`src/rtl/seq_det_scheduler.sv`:
```
`default_nettype none
// ============================================================================
// Module   : seq_det_scheduler
// Purpose  : Word-level sequencer for an external serial Moore "1001"
//            overlap detector. Each accepted word is scanned in five steps:
//            1. Clear the detector for one cycle.
//            2. Shift the word MSB-first into the detector.
//            3. Collect the detector's q pulses into a hit map and a count.
//            4. Present the result until the consumer takes it.
//            5. Add the count to a saturating lifetime total.
// Ports    : clk                  - system clock, rising edge
//            reset                - asynchronous active-low reset
//            in_valid / in_ready  - word input handshake
//            in_data[W-1:0]       - word to scan, in_data[W-1] shifted first
//            det_reset            - registered active-low detector reset
//            ser_in               - registered serial bit to the detector
//            det_q                - detector Moore output
//            out_valid/out_ready  - result handshake
//            out_hitmap[W-1:0]    - bit k set when the pattern completed on
//                                   shift-order bit k
//            out_count[CW-1:0]    - popcount of out_hitmap
//            total_hits[TW-1:0]   - saturating sum of consumed counts
// Revision : 1.0 - initial release
// ============================================================================
module seq_det_scheduler #(
  parameter int W  = 8,
  parameter int CW = $clog2(W + 1),
  parameter int TW = 16
) (
  input  logic          clk,
  input  logic          reset,
  input  logic          in_valid,
  output logic          in_ready,
  input  logic [W-1:0]  in_data,
  output logic          det_reset,
  output logic          ser_in,
  input  logic          det_q,
  output logic          out_valid,
  input  logic          out_ready,
  output logic [W-1:0]  out_hitmap,
  output logic [CW-1:0] out_count,
  output logic [TW-1:0] total_hits
);

  typedef enum logic [2:0] {
    IDLE  = 3'd0,
    CLR   = 3'd1,
    SHIFT = 3'd2,
    DRAIN = 3'd3,
    DONE  = 3'd4
  } state_t;

  localparam logic [CW-1:0] LAST_IDX = CW'(W - 1);
  localparam logic [TW-1:0] TOT_MAX  = {TW{1'b1}};

  state_t        state_q, state_d;
  logic [W-1:0]  shreg_q, shreg_d;
  logic [CW-1:0] idx_q,   idx_d;
  logic [W-1:0]  hitmap_q, hitmap_d;
  logic [CW-1:0] count_q,  count_d;
  logic [TW-1:0] total_q,  total_d;
  logic          ser_q,    ser_d;
  logic          detrst_q, detrst_d;

  logic [TW:0]   sum_w;
  logic [CW-1:0] q_inc_w;

  // One extra bit catches the carry out of the lifetime total.
  assign sum_w   = {1'b0, total_q} + {{(TW + 1 - CW){1'b0}}, count_q};
  assign q_inc_w = {{(CW - 1){1'b0}}, det_q};

  always_ff @(posedge clk or negedge reset) begin
    if (!reset) begin
      state_q  <= IDLE;
      shreg_q  <= '0;
      idx_q    <= '0;
      hitmap_q <= '0;
      count_q  <= '0;
      total_q  <= '0;
      ser_q    <= 1'b0;
      detrst_q <= 1'b0;
    end else begin
      state_q  <= state_d;
      shreg_q  <= shreg_d;
      idx_q    <= idx_d;
      hitmap_q <= hitmap_d;
      count_q  <= count_d;
      total_q  <= total_d;
      ser_q    <= ser_d;
      detrst_q <= detrst_d;
    end
  end

  always_comb begin
    state_d  = state_q;
    shreg_d  = shreg_q;
    idx_d    = idx_q;
    hitmap_d = hitmap_q;
    count_d  = count_q;
    total_d  = total_q;
    ser_d    = 1'b0;
    detrst_d = 1'b1;

    unique case (state_q)
      IDLE: begin
        if (in_valid) begin
          shreg_d  = in_data;
          hitmap_d = '0;
          count_d  = '0;
          idx_d    = '0;
          detrst_d = 1'b0;
          state_d  = CLR;
        end
      end
      CLR: begin
        // Present the first bit as the detector leaves reset.
        ser_d   = shreg_q[W-1];
        state_d = SHIFT;
      end
      SHIFT: begin
        shreg_d = shreg_q << 1;
        idx_d   = idx_q + CW'(1);
        // det_q now reflects the bit shifted in the previous cycle.
        if (idx_q != '0) begin
          hitmap_d[idx_q - CW'(1)] = det_q;
          count_d                  = count_q + q_inc_w;
        end
        if (idx_q == LAST_IDX) begin
          state_d = DRAIN;
        end else begin
          ser_d = shreg_q[W-2];
        end
      end
      DRAIN: begin
        hitmap_d[W-1] = det_q;
        count_d       = count_q + q_inc_w;
        state_d       = DONE;
      end
      DONE: begin
        if (out_ready) begin
          total_d = sum_w[TW] ? TOT_MAX : sum_w[TW-1:0];
          state_d = IDLE;
        end
      end
      default: begin
        state_d = IDLE;
      end
    endcase
  end

  assign in_ready   = (state_q == IDLE);
  assign out_valid  = (state_q == DONE);
  assign det_reset  = detrst_q;
  assign ser_in     = ser_q;
  assign out_hitmap = hitmap_q;
  assign out_count  = count_q;
  assign total_hits = total_q;

endmodule
`default_nettype wire
```
`config.mk`:
```
export PLATFORM = ihp-sg13g2
export DESIGN_NAME = seq_det_scheduler
export DESIGN_NICKNAME = d
export VERILOG_FILES = /design/src/rtl/seq_det_scheduler.sv
export SDC_FILE = /design/constraint.sdc
export NUM_CORES = 1
export LEC_CHECK = 0
export ABC_AREA = 1
export BUFFER_PORTS_ARGS = -buffer_cell sg13g2_buf_2
export CORE_MARGIN = 24
export CORE_UTILIZATION = 59
export CTS_CLUSTER_DIAMETER = 80
export CTS_CLUSTER_SIZE = 8
export DETAILED_ROUTE_END_ITERATION = 8
export PLACE_DENSITY = 0.93
export SETUP_SLACK_MARGIN = 0.4
export SLEW_MARGIN = 20
export SYNTH_ARGS = -nofsm -noshare
export SYNTH_HDL_FRONTEND = slang
export SYNTH_SLANG_ARGS = --single-unit
```
`constraint.sdc`:
```
create_clock -name clk -period 2.8 [get_ports clk]
set_input_delay 0.28 -clock clk [delete_from_list [all_inputs] [get_ports clk]]
set_output_delay 0.28 -clock clk [all_outputs]
set_load 0.02 [all_outputs]
```
## Word level (Yosys, flattened, before mapping)

Cells that the tools add are included.

- Bits in registers: 45
- Bits in latches: 0
- Bits in writable memories: 0
- Memory bits (read-only): 0
- Input bits: 13
- Output and inout port bits: 32
- Word-level logic and storage cells: 56
- Memories kept: 0

- $add $sub $neg: 4
- Multiply operators: 0
- Div/mod/pow operators: 0
- Magnitude comparators: 2
- Eq/ne operators: 9
- Shift operators: 0
- Mux-type cells: 22
- Bitwise logic cells: 0
- Reductions and logical operators: 10

Operator list:

| kind | number |
|---|---|
| two-way mux 8 bit | 3 |
| adder 16 x 4 -> 17 bit | 1 |
| two-way mux 16 bit | 1 |
| case mux 8 bit (2 select lines) | 1 |
| case mux 3 bit (5 select lines) | 1 |
| case mux 7 bit (2 select lines) | 1 |
| case mux 4 bit (3 select lines) | 1 |
| two-way mux 3 bit | 3 |
| AND reduction 3 bit | 3 |
| bitwise mux 8 bit | 1 |
| two-way mux 4 bit | 2 |
| case mux 4 bit (2 select lines) | 1 |
| == test 3 x 2 -> 1 bit, second input constant | 2 |
| inequality test 2 bit, second input constant | 3 |
| adder 4 x 1 -> 4 bit | 1 |
| adder 4 x 1 -> 4 bit, second input constant | 1 |
| == test 4 x 3 -> 1 bit, second input constant | 1 |
| >= comparator 4 x 1 -> 1 bit, second input constant | 1 |
| < comparator 4 bit, second input constant | 1 |
| two-way mux 1 bit | 4 |
| AND reduction 2 bit | 2 |
| nonzero test 4 bit | 1 |
| subtractor 4 x 1 -> 4 bit, second input constant | 1 |
| demux 1 bit (select 3 bit) | 1 |
| 9 further kinds | 9 |

## Depth between registers and ports, before layout

Gate-level depths: netlist of the first run.

- Depth in word-level cells: 8
- Depth in mapped cells: 16
- Mapped depth without buffers: 16

## Least setup slack after synthesis of the first run

Ideal clock, no wire load.

- Kind: reg2reg
- Start point: register count_q[0], in the netlist out_count[0]
- End point: register total_q[10], in the netlist total_hits[10]
- Library setup time: 0.122 ns
- Arrival: 1.299 ns
- Required time: 2.678 ns
- Setup slack: 1.379 ns
- Cell stages (with the launch flop): 13
- Path buffers: 0
- Clock period less this slack: 1.421 ns
- Cells stage by stage: dfrbpq_1 nand2_2 o21ai_1 nand2_1 nand2_2 nand2_2 nand2_2 nand3_1 nor3_2 nand2_2 nor2b_2 xnor2_1 nand2_1

- Word-level cells in the longest chain between the ends: 2

Ends and longest elaborated chain:

| element | line | RTL |
|---|---|---|
| start: declaration | 60 | `logic [CW-1:0] count_q, count_d;` |
| start signal: assignment | 87 | `count_q <= count_d;` |
| adder 16 x 4 -> 17 bit | 69 | `assign sum_w = {1'b0, total_q} + {{(TW + 1 - CW){1'b0}}, count_q};` |
| two-way mux 16 bit | 141 | `total_d = sum_w[TW] ? TOT_MAX : sum_w[TW-1:0];` |
| end signal: assignment | 88 | `total_q <= total_d;` |
| end: declaration | 61 | `logic [TW-1:0] total_q, total_d;` |

No other way between the ends.
A chain may end at the register's enable or synchronous reset.

## Worst setup path after layout of the first run

- Start point: register state_q[0]
- End point: register count_q[3], in the netlist out_count[3]

- Word-level cells in the longest chain between the ends: 3
- Elaborated cells on any way between the ends: 8
- Those cells by class: eq/ne (4); mux (1); reduce/logical (3)

Ends and longest elaborated chain:

| element | line | RTL |
|---|---|---|
| start: declaration | 56 | `state_t state_q, state_d;` |
| start signal: assignment | 83 | `state_q <= state_d;` |
| == test 3 x 2 -> 1 bit or logical NOT 3 bit (tied branches) | 104 | `unique case (state_q)` |
| inequality test 2 bit (no line) or nonzero test 3 bit (tied branches) | n/a |  |
| AND reduction 3 bit (no line) | n/a |  |

Parallel ways exist; a longest one is shown, timed or not.

==> results of run 1 <==
-- cell families after synthesis --
group | Yosys count | synth area share, %
compound gates | 49 | 12.0
xor+xnor | 9 | 3.26
simple gates | 108 | 22.9
flops | 45 | 55.0
buf+inv | 47 | 6.79
-- where the power goes --
group	internal (W)	switching [W]
clock network	0.000121	0.000135
registers	0.00109	0.0000778
logic	0.000193	0.000360
total	0.00140	0.000573
-- stage by stage --
stage                     instance area, sq um  setup slack [ns]
after CTS                                 4600              1.20
after global placement                    4450              1.27
after floorplan                           4010              1.38
after detailed placement                  4450              1.21
final                                     4600              1.17
after global routing                      4600             0.917
-- metal layers --
metal / vias to the layer above / part of all wire (%) / GRT usage (%)
Metal3: 54 / 43 / 8.84
Metal4: 0 / 4.6 / 0.373
Metal2: 889 / 53 / 16.2
Metal1: 995 / - / -
Metal5: - / 0 / 0
-- sequential cells by signal (all words and copies together), names as in the netlist --
register	count
state_q	3
total_hits	16
ser_in	1
out_hitmap	8
idx_q	4
det_reset	1
out_count	4
shreg_q	8
-- worst max-delay path: stages (launching register included) --
cell and delay [ns]:
dfrbpq_1 0.21, nor2_1 0.09, inv_1 0.05, nor2_1 0.20, inv_1 0.16, nor3_1 0.18
inv_1 0.07, o21ai_1 0.08, inv_1 0.07, nand3_1 0.04, inv_1 0.06, nand2_1 0.04
inv_1 0.05, nand2_1 0.05, inv_1 0.05, nor2_1 0.07, nor3_1 0.04
-- synthesized netlist by cell type, drive strengths merged (3+ instances only) --
library cell and count:
nor3 12, nand2 45, a221oi 6, nor2b 8, nand3 5, xnor2 4, and3 3, xor2 5
buf 5, nand4 3, a21oi 12, o21ai 30, inv 42, nor2 28, dfrbpq 45
-- how the worst max path moves through the flow --
| stage | startpoint | end | slack (ns) |
|---|---|---|---|
| 2_1_floorplan | out_count[0]$_DFFE_PN0P_ | total_hits[10]$_DFFE_PN0P_ | 1.38 |
| 3_3_place_gp | state_q[0]$_DFFE_PN0P_ | out_count[3]$_DFFE_PN0P_ | 1.27 |
| 3_5_place_dp | state_q[0]$_DFFE_PN0P_ | out_count[3]$_DFFE_PN0P_ | 1.21 |
| 4_1_cts | state_q[0]$_DFFE_PN0P_ | out_count[3]$_DFFE_PN0P_ | 1.20 |
| 5_1_grt | state_q[0]$_DFFE_PN0P_ | out_count[3]$_DFFE_PN0P_ | 0.92 |
| 6_report | state_q[0]$_DFFE_PN0P_ | out_count[3]$_DFFE_PN0P_ | 1.17 |
-- area by class of cell --
type	count	area (sq um)	area share, %
Clock inverter	3	16.3	0.355
Clock buffer	9	131	2.84
Sequential cell	45	2200	48.0
Multi-Input combinational cell	166	1530	33.3
Inverter	42	229	4.97
Timing Repair Buffer	56	486	10.6
==> results.cfg, run 1 <==
[outcome]
outcome = finished clean

[critical_path]
regToRegSetupSlack_ns = 1.17
ff2ff_path_depth = 16
worstPathRequired_ns = 2.90
reg2reg_to = out_count[3]$_DFFE_PN0P_
cp-start-kind = register
endpoint_kind = register
critPathKind = register to register
cp.arrival_ns = 1.73
r2r-start = state_q[0]$_DFFE_PN0P_
cp_max_fo = 6

[grt]
antenna_found_initial = 0
gr-total-overflow = 0
grt_util_all_layers_pct = 6.13
grt_max_degree = 9
grt_pass1_vias = 1858
grt_first_pass_wirelength_um = 11800

[cts]
cts_hold_buf = 0
cts_buffer_depth = 2
cts_resized = 0
cts_made_buffers = 9
cts_tree = done
clk_pin_slew_ns = 0.05
clk_latency_ns = 0.23
cts_setup_buffers = 0
cts-root-buf = buf_4
cts_max_level = 3
cts.sinks = 45

[detailed_routing]
metal4WireLength_um = 337
drtAntennaViolNets = 0
routed_via_density = 6.04
vias = 1938
routedWlPerCell_um = 23.0
metal3_wirelength_um = 3140
remaining_drc_errors = 0
wirelength_um = 7380
wl_metal2_um = 3910
firstDrtPassIters = 4
drt_iter0_drc = 135

[logic_synthesis]
yosysTopAreaCellShare_pct = 55.0
synth_seq_area_share_pct = 55.0
syn_avg_cell_area_sq_um = 15.5
syn_area_sq_mm = 0.00401
yosysWarnings = 1
synth_largest_area_cell = dfrbpq_1
synthesis.nets = 271
synth-seq-cells = 45
synth_cell_types = 25
synthCells = 258
synthFlopType = dfrbpq_1
synth.area.top_cells = dfrbpq_1 55%, nand2_1 6.9%, o21ai_1 6.8%

[place]
dp_hpwl_um = 5910
placed_cells = 309
gp_congestion = 0.507
portBuffers = 44

[final_layout]
final_nets = 333
diodes = 0
layout-drive-gt1-share_pct = 19.9
stdcell_count = 321
final_cell_mix = 45 x inv_1, 45 x dfrbpq_1, 44 x buf_2
syn_to_final_growth_pct = 14.7
fillers = 302
postLayoutCoreUtil_pct = 70.5

[power_and_ir_drop]
p_leak_nw = 146
cellPowerDensity_mw_per_mm2 = 430
ir_drop_mv = 2.83
power.total_w = 0.00198

[floorplanning]
rows = 21
dieArea_sq_mm = 0.0170
nWellTaps = 0
coreArea_sq_mm = 0.00652
initial_core_util_pct = 61.5
io_pins = 45
fp.dieH_um = 130
die_w_um = 130

[sta]
setup_viol = 0
period_needed_ns = 1.63
drv_fanout = 0
tightest_slew_ns = 0.359
period_share_pct = 58.1
timing.hold.ws_ns = 0.225
timing.fmax_ghz = 0.614
rsz0062_at_grt = false
slew_headroom_pct = 85.7
tns_ns = 0
slew_viol_final = 0
skew_ns = 0.00595
hold_viol = 0

[hold_path]
hold_class = primary input to register
hold_end = shreg_q[0]$_DFFE_PN0P_
whs_path_depth = 3
hp-start = in_data[0]

[run]
cap_violations = 0
Note: power is estimated with default switching activity, not from simulation.
==> run 2, diff against run 1 <==
- CORE_UTILIZATION: 59 -> 55
- PLACE_DENSITY: 0.93 -> 0.88
- clock period: 2.8 -> 1.6 ns (I/O delays scaled with it)
==> run 2 against run 1 <==
  * Clock-buffer cell count grew 4
  * Clock power grew 100%
  * Critical path depth fell by 4
  * First-iteration DRC count is 67% higher
  * Sequential power up 76%
  * Maximum frequency up 15%
  * Die area grew 4.6%
  * Final cell count increased by 15%
==> results.cfg, run 2 (synthesis results as in run 1) <==
[sta]
rsz0062_at_grt = true
tns_ns = 0
drv_fanout = 0
timing.hold.ws_ns = 0.104
setup_ws_ns = 0.186
period_needed_ns = 1.41
skew_ns = 0.00535
setup_viol = 0
slew_viol_final = 0
tightest_slew_ns = 0.267
slew_headroom_pct = 89.3
hold_viol = 0
period_share_pct = 88.4
timing.fmax_ghz = 0.707

[floorplanning]
dieArea_sq_mm = 0.0178
fp.dieH_um = 133
rows = 21
initial_core_util_pct = 59.4
die_w_um = 133
nWellTaps = 0
io_pins = 45
coreArea_sq_mm = 0.00674

[power_and_ir_drop]
ir_drop_mv = 6.73
p_leak_nw = 141
cellPowerDensity_mw_per_mm2 = 755

[cts]
cts_made_buffers = 9
cts_tree = done
clk_pin_slew_ns = 0.05
cts_max_level = 3
cts_hold_buf = 0
cts-root-buf = buf_4
cts.sinks = 45
cts_buffer_depth = 2
clk_latency_ns = 0.23

[final_layout]
diodes = 0
layout-drive-gt1-share_pct = 33.8
final_cell_mix = 53 x buf_2, 47 x buf_1, 35 x inv_1
fillers = 252
final_nets = 378
largest_reg_flops = 16
syn_to_final_growth_pct = 29.0
layout_commonest_cell = buf_2
multi_input_area_sq_mm = 0.00164
regArea_sq_mm = 0.00222

[place]
place_ws_ns = 0.0573
gp_congestion = 0.509
dp_hpwl_um = 5890
portBuffers = 44

[critical_path]
worst_path_max_delay_cell = dfrbpq_2
regToRegSetupSlack_ns = 0.19
cp_common_cell = nand2_2
reg2reg_to = total_hits[12]$_DFFE_PN0P_
cp-start-kind = register
ff2ff_path_depth = 12
endpoint_kind = register
cp_max_fo = 7
crit_path_cell_trace = nor2_2 > o21ai_1 > nand2_1 > nand2_2 > nand2_2 > nand2_2 > nand3_1 > nor3_2 > buf_8 > buf_1 > a21oi_2 > o21ai_1
critPathKind = register to register
max_stage_delay_ns = 0.22
r2r-start = out_count[1]$_DFFE_PN0P_
cp.arrival_ns = 1.51
worstPathRequired_ns = 1.70

[hold_path]
hold_end = shreg_q[0]$_DFFE_PN0P_
hold_class = primary input to register
hp-start = in_data[0]
whs_path_depth = 3

[grt]
grt_first_pass_wirelength_um = 14100
antenna_found_initial = 0
grt_max_degree = 9
grt_pass1_vias = 2110
gr-total-overflow = 0
grt_util_all_layers_pct = 7.10

[outcome]
outcome = finished clean

[detailed_routing]
firstDrtPassIters = 4
routed_via_density = 6.06
drt_iter0_drc = 225
remaining_drc_errors = 0
routedWlPerCell_um = 26.7
wirelength_um = 9880
vias = 2243
drtAntennaViolNets = 0

[run]
cap_violations = 0
run 2: cell count changes in the layout (fill, tap and decap cells not counted), sizes merged:
cell  change
buf      +49
run 2: how the worst max path moves through the flow:
| stage | from | to | slack (ns) |
|---|---|---|---|
| 4_1_cts | out_count[0]$_DFFE_PN0P_ | total_hits[10]$_DFFE_PN0P_ | 0.31 |
| 5_1_grt | out_count[1]$_DFFE_PN0P_ | total_hits[12]$_DFFE_PN0P_ | 0.12 |
| 6_report | out_count[1]$_DFFE_PN0P_ | total_hits[12]$_DFFE_PN0P_ | 0.19 |
| 3_3_place_gp | out_count[0]$_DFFE_PN0P_ | total_hits[10]$_DFFE_PN0P_ | 0.15 |
| 3_5_place_dp | out_count[0]$_DFFE_PN0P_ | total_hits[10]$_DFFE_PN0P_ | 0.06 |
| 2_1_floorplan | total_hits[0]$_DFFE_PN0P_ | total_hits[10]$_DFFE_PN0P_ | 0.20 |
run 2: timing repair:
item | 4_1_cts | 5_1_grt
pin swaps | 11 | 11
cloned | 0 | 0
resized for setup | 19 | 35
endpoints found under the setup margin | 28 | 40
setup buffers | 28 | 13
run 2: power breakdown:
| group | internal, W | switching, W |
|---|---|---|
| Clock | 0.000241 | 0.000280 |
| Combinational | 0.000524 | 0.000799 |
| Sequential | 0.00192 | 0.000133 |
run 2: worst max-delay path: cells and delay by family, from the launching register on:
| kind | cells | cell delay, ns |
|---|---|---|
| simple gates | 7 | 0.57 |
| buf+inv | 2 | 0.20 |
| flops | 1 | 0.22 |
| compound gates | 3 | 0.28 |
run 2: stage by stage:
step	cell area, sq um	total power (W)	utilization (%)	std cells
finish	5170	0.00390	76.6	370
floorplan	4040	0.00271	-	258
detailed placement	4500	0.00303	66.7	313
global placement	4500	0.00299	66.7	313
global route	5170	0.00411	76.6	370
CTS	4970	0.00369	73.7	357
run 2: layout make-up:
type                       count  area share, %
sequential                    45           43.0
multi-input combinational    166           31.8
timing repair buffer         101           16.9
inverter                      42           4.84
clock buffer                  13           3.09
clock inverter                 3          0.316
run 2: routing by layer:
layer   wire, um  vias up  part of all wire (%)  track usage, %
Metal5         0        -                     0               0
Metal3      3860      114                    39            10.0
Metal4       781        0                   7.9           0.442
Metal1         -     1088                     -               -
Metal2      5240     1041                    53            19.1
==> run 3, diff against run 2 <==
- GPL_TIMING_DRIVEN: not set -> 0
==> run 3 against run 2 <==
  * Register-to-register slack got worse by 0.14 ns
  * Design area rose by 4.0%
  * Sequential share of layout area fell by 1.7 points
  * Flip-flop and latch count did not move
  * Total power rose by 1.2%
  * Sequential power barely moved
  * Clock power fell by 0.8%
  * Via count rose by 5.6%
  * Wire length rose by 2.8%
  * Global-route usage rose by 0.34 points
  * Critical path type unchanged
  * Largest cell class unchanged
==> results.cfg, run 3 (synthesis results as in run 1) <==
[grt]
grt_pass1_vias = 2247
antenna_found_initial = 0
grt_util_all_layers_pct = 7.44
grt-busiest-layer = Metal2
gr-usage-metal2_pct = 20.9
use_metal4_pct = 0.546
gr-total-overflow = 0
grt_first_pass_wirelength_um = 14800
grt_max_degree = 9
metal3_usage_pct = 9.72

[sta]
slew_headroom_pct = 90.4
period_share_pct = 97.3
slew_viol_final = 0
tns_ns = 0
hold_viol = 0
period_needed_ns = 1.56
tightest_slew_ns = 0.240
rsz0062_at_grt = true
skew_ns = 0.0123
drv_fanout = 0
timing.fmax_ghz = 0.642
setup_viol = 0

[cts]
clk_latency_ns = 0.24
cts_max_level = 3
cts_hold_buf = 0
cts_buffer_depth = 2
cts_made_buffers = 9
cts_tree = done
cts.sinks = 45
clk_pin_slew_ns = 0.05
cts-root-buf = buf_4

[final_layout]
largest_reg_flops = 16
fin_area_sq_mm = 0.00538
multi_input_area_sq_mm = 0.00165
regArea_sq_mm = 0.00222
layout-drive-gt1-share_pct = 33.8
final_cell_mix = 57 x buf_2, 57 x buf_1, 36 x inv_1
final_nets = 396
diodes = 0
fillers = 243
postLayoutCoreUtil_pct = 79.7
syn_to_final_growth_pct = 34.2

[critical_path]
cp_max_fo = 5
crit_path_cell_trace = xor2_1 > nand2_1 > nand2_2 > nand2_2 > nand2_2 > buf_1 > buf_1 > nand2_2 > inv_2 > nand4_1 > buf_1 > buf_2 > buf_8 > nand2_1
cp-start-kind = register
max_stage_delay_ns = 0.22
critPathKind = register to register
cp_common_cell = nand2_2
regToRegSetupSlack_ns = 0.04
endpoint_kind = register
worst_path_max_delay_cell = dfrbpq_2
cp.arrival_ns = 1.67
worstPathRequired_ns = 1.72

[floorplanning]
dieArea_sq_mm = 0.0178
fp.dieH_um = 133
initial_core_util_pct = 59.4
io_pins = 45
coreArea_sq_mm = 0.00674
nWellTaps = 0
rows = 21
die_w_um = 133

[power_and_ir_drop]
cellPowerDensity_mw_per_mm2 = 734
p_int_w = 0.00272
p_seq_share_pct = 51.9
switching_share_pct = 31.1
p_leak_nw = 130
clockPowerShare_pct = 13.1
p_switching_w = 0.00123
comb_power_share_pct = 35.0
ir_drop_mv = 11.5

[detailed_routing]
drtAntennaViolNets = 0
metal4WireLength_um = 925
routedWlPerCell_um = 26.2
metal3_wirelength_um = 3780
routed_via_density = 6.10
firstDrtPassIters = 4
vias = 2368
drt_iter0_drc = 226
wl_metal2_um = 5460
wirelength_um = 10200
remaining_drc_errors = 0

[place]
post_dp_cell_area_sq_mm = 0.00454
portBuffers = 44
dp_hpwl_um = 6230
gp_congestion = 0.506

[run]
cap_violations = 0

[outcome]
outcome = finished clean

[hold_path]
hold_class = primary input to register
==> run 3: metal layers <==
metal	part of all wire, %	up-vias
Metal1	-	1131
Metal2	54	1088
Metal3	37	149
Metal4	9.1	0
Metal5	0	-
==> run 3: final cells by class <==
type / instances / area share, %
clock inverters: 3 / 0.304
clock buffers: 13 / 2.97
multi-input cells: 166 / 30.6
repair buffers: 114 / 19.2
flip-flops and latches: 45 / 41.3
plain buffers: 5 / 1.05
inverters: 42 / 4.55
==> run 3: repair_timing <==
item | 4_1_cts | 5_1_grt
pin swaps | 9 | 11
gates resized for setup | 22 | 39
setup endpoints to repair | 26 | 38
setup buffers | 43 | 13
==> run 3: final timing paths <==
path	start	end	depth (start not counted)
setup / recovery	out_count[2]$_DFFE_PN0P_	total_hits[10]$_DFFE_PN0P_	14
max in group asynchronous	reset	total_hits[15]$_DFFE_PN0P_	3
hold / removal	in_data[0]	shreg_q[0]$_DFFE_PN0P_	3
setup reg to reg	out_count[2]$_DFFE_PN0P_	total_hits[10]$_DFFE_PN0P_	14
min in group asynchronous	reset	total_hits[11]$_DFFE_PN0P_	2
hold reg to reg	out_hitmap[3]$_DFFE_PN0P_	out_hitmap[3]$_DFFE_PN0P_	2
==> run 3: critical path: cells and delay by family (launching register included) <==
kind,cells,cell delay (ns)
XOR/XNOR,1,0.18
buffers and inverters,6,0.51
AND/OR/NAND/NOR,7,0.52
flip-flops,1,0.22
==> run 3: through the flow <==
step / total power [W] / setup WS, ns / std cells / hold WS [ns]
3_3_place_gp: 0.00298 / 0.0996 / 302 / 0.279
3_5_place_dp: 0.00307 / -0.0396 / 316 / 0.282
4_1_cts: 0.00370 / 0.296 / 375 / 0.106
6_report: 0.00395 / 0.0435 / 388 / 0.109
5_1_grt: 0.00416 / -0.0291 / 388 / 0.0931
2_1_floorplan: 0.00271 / 0.198 / 258 / 0.257
==> run 3: power groups by stage <==
stage	clock, W	sequential [W]	combinational, W
after global routing	0.000561	0.00207	0.00153
after global placement	0	0.00206	0.000919
after floorplan	0	0.00211	0.000594
after detailed placement	0	0.00207	0.000997
after CTS	0.000499	0.00205	0.00115
final	0.000517	0.00205	0.00138
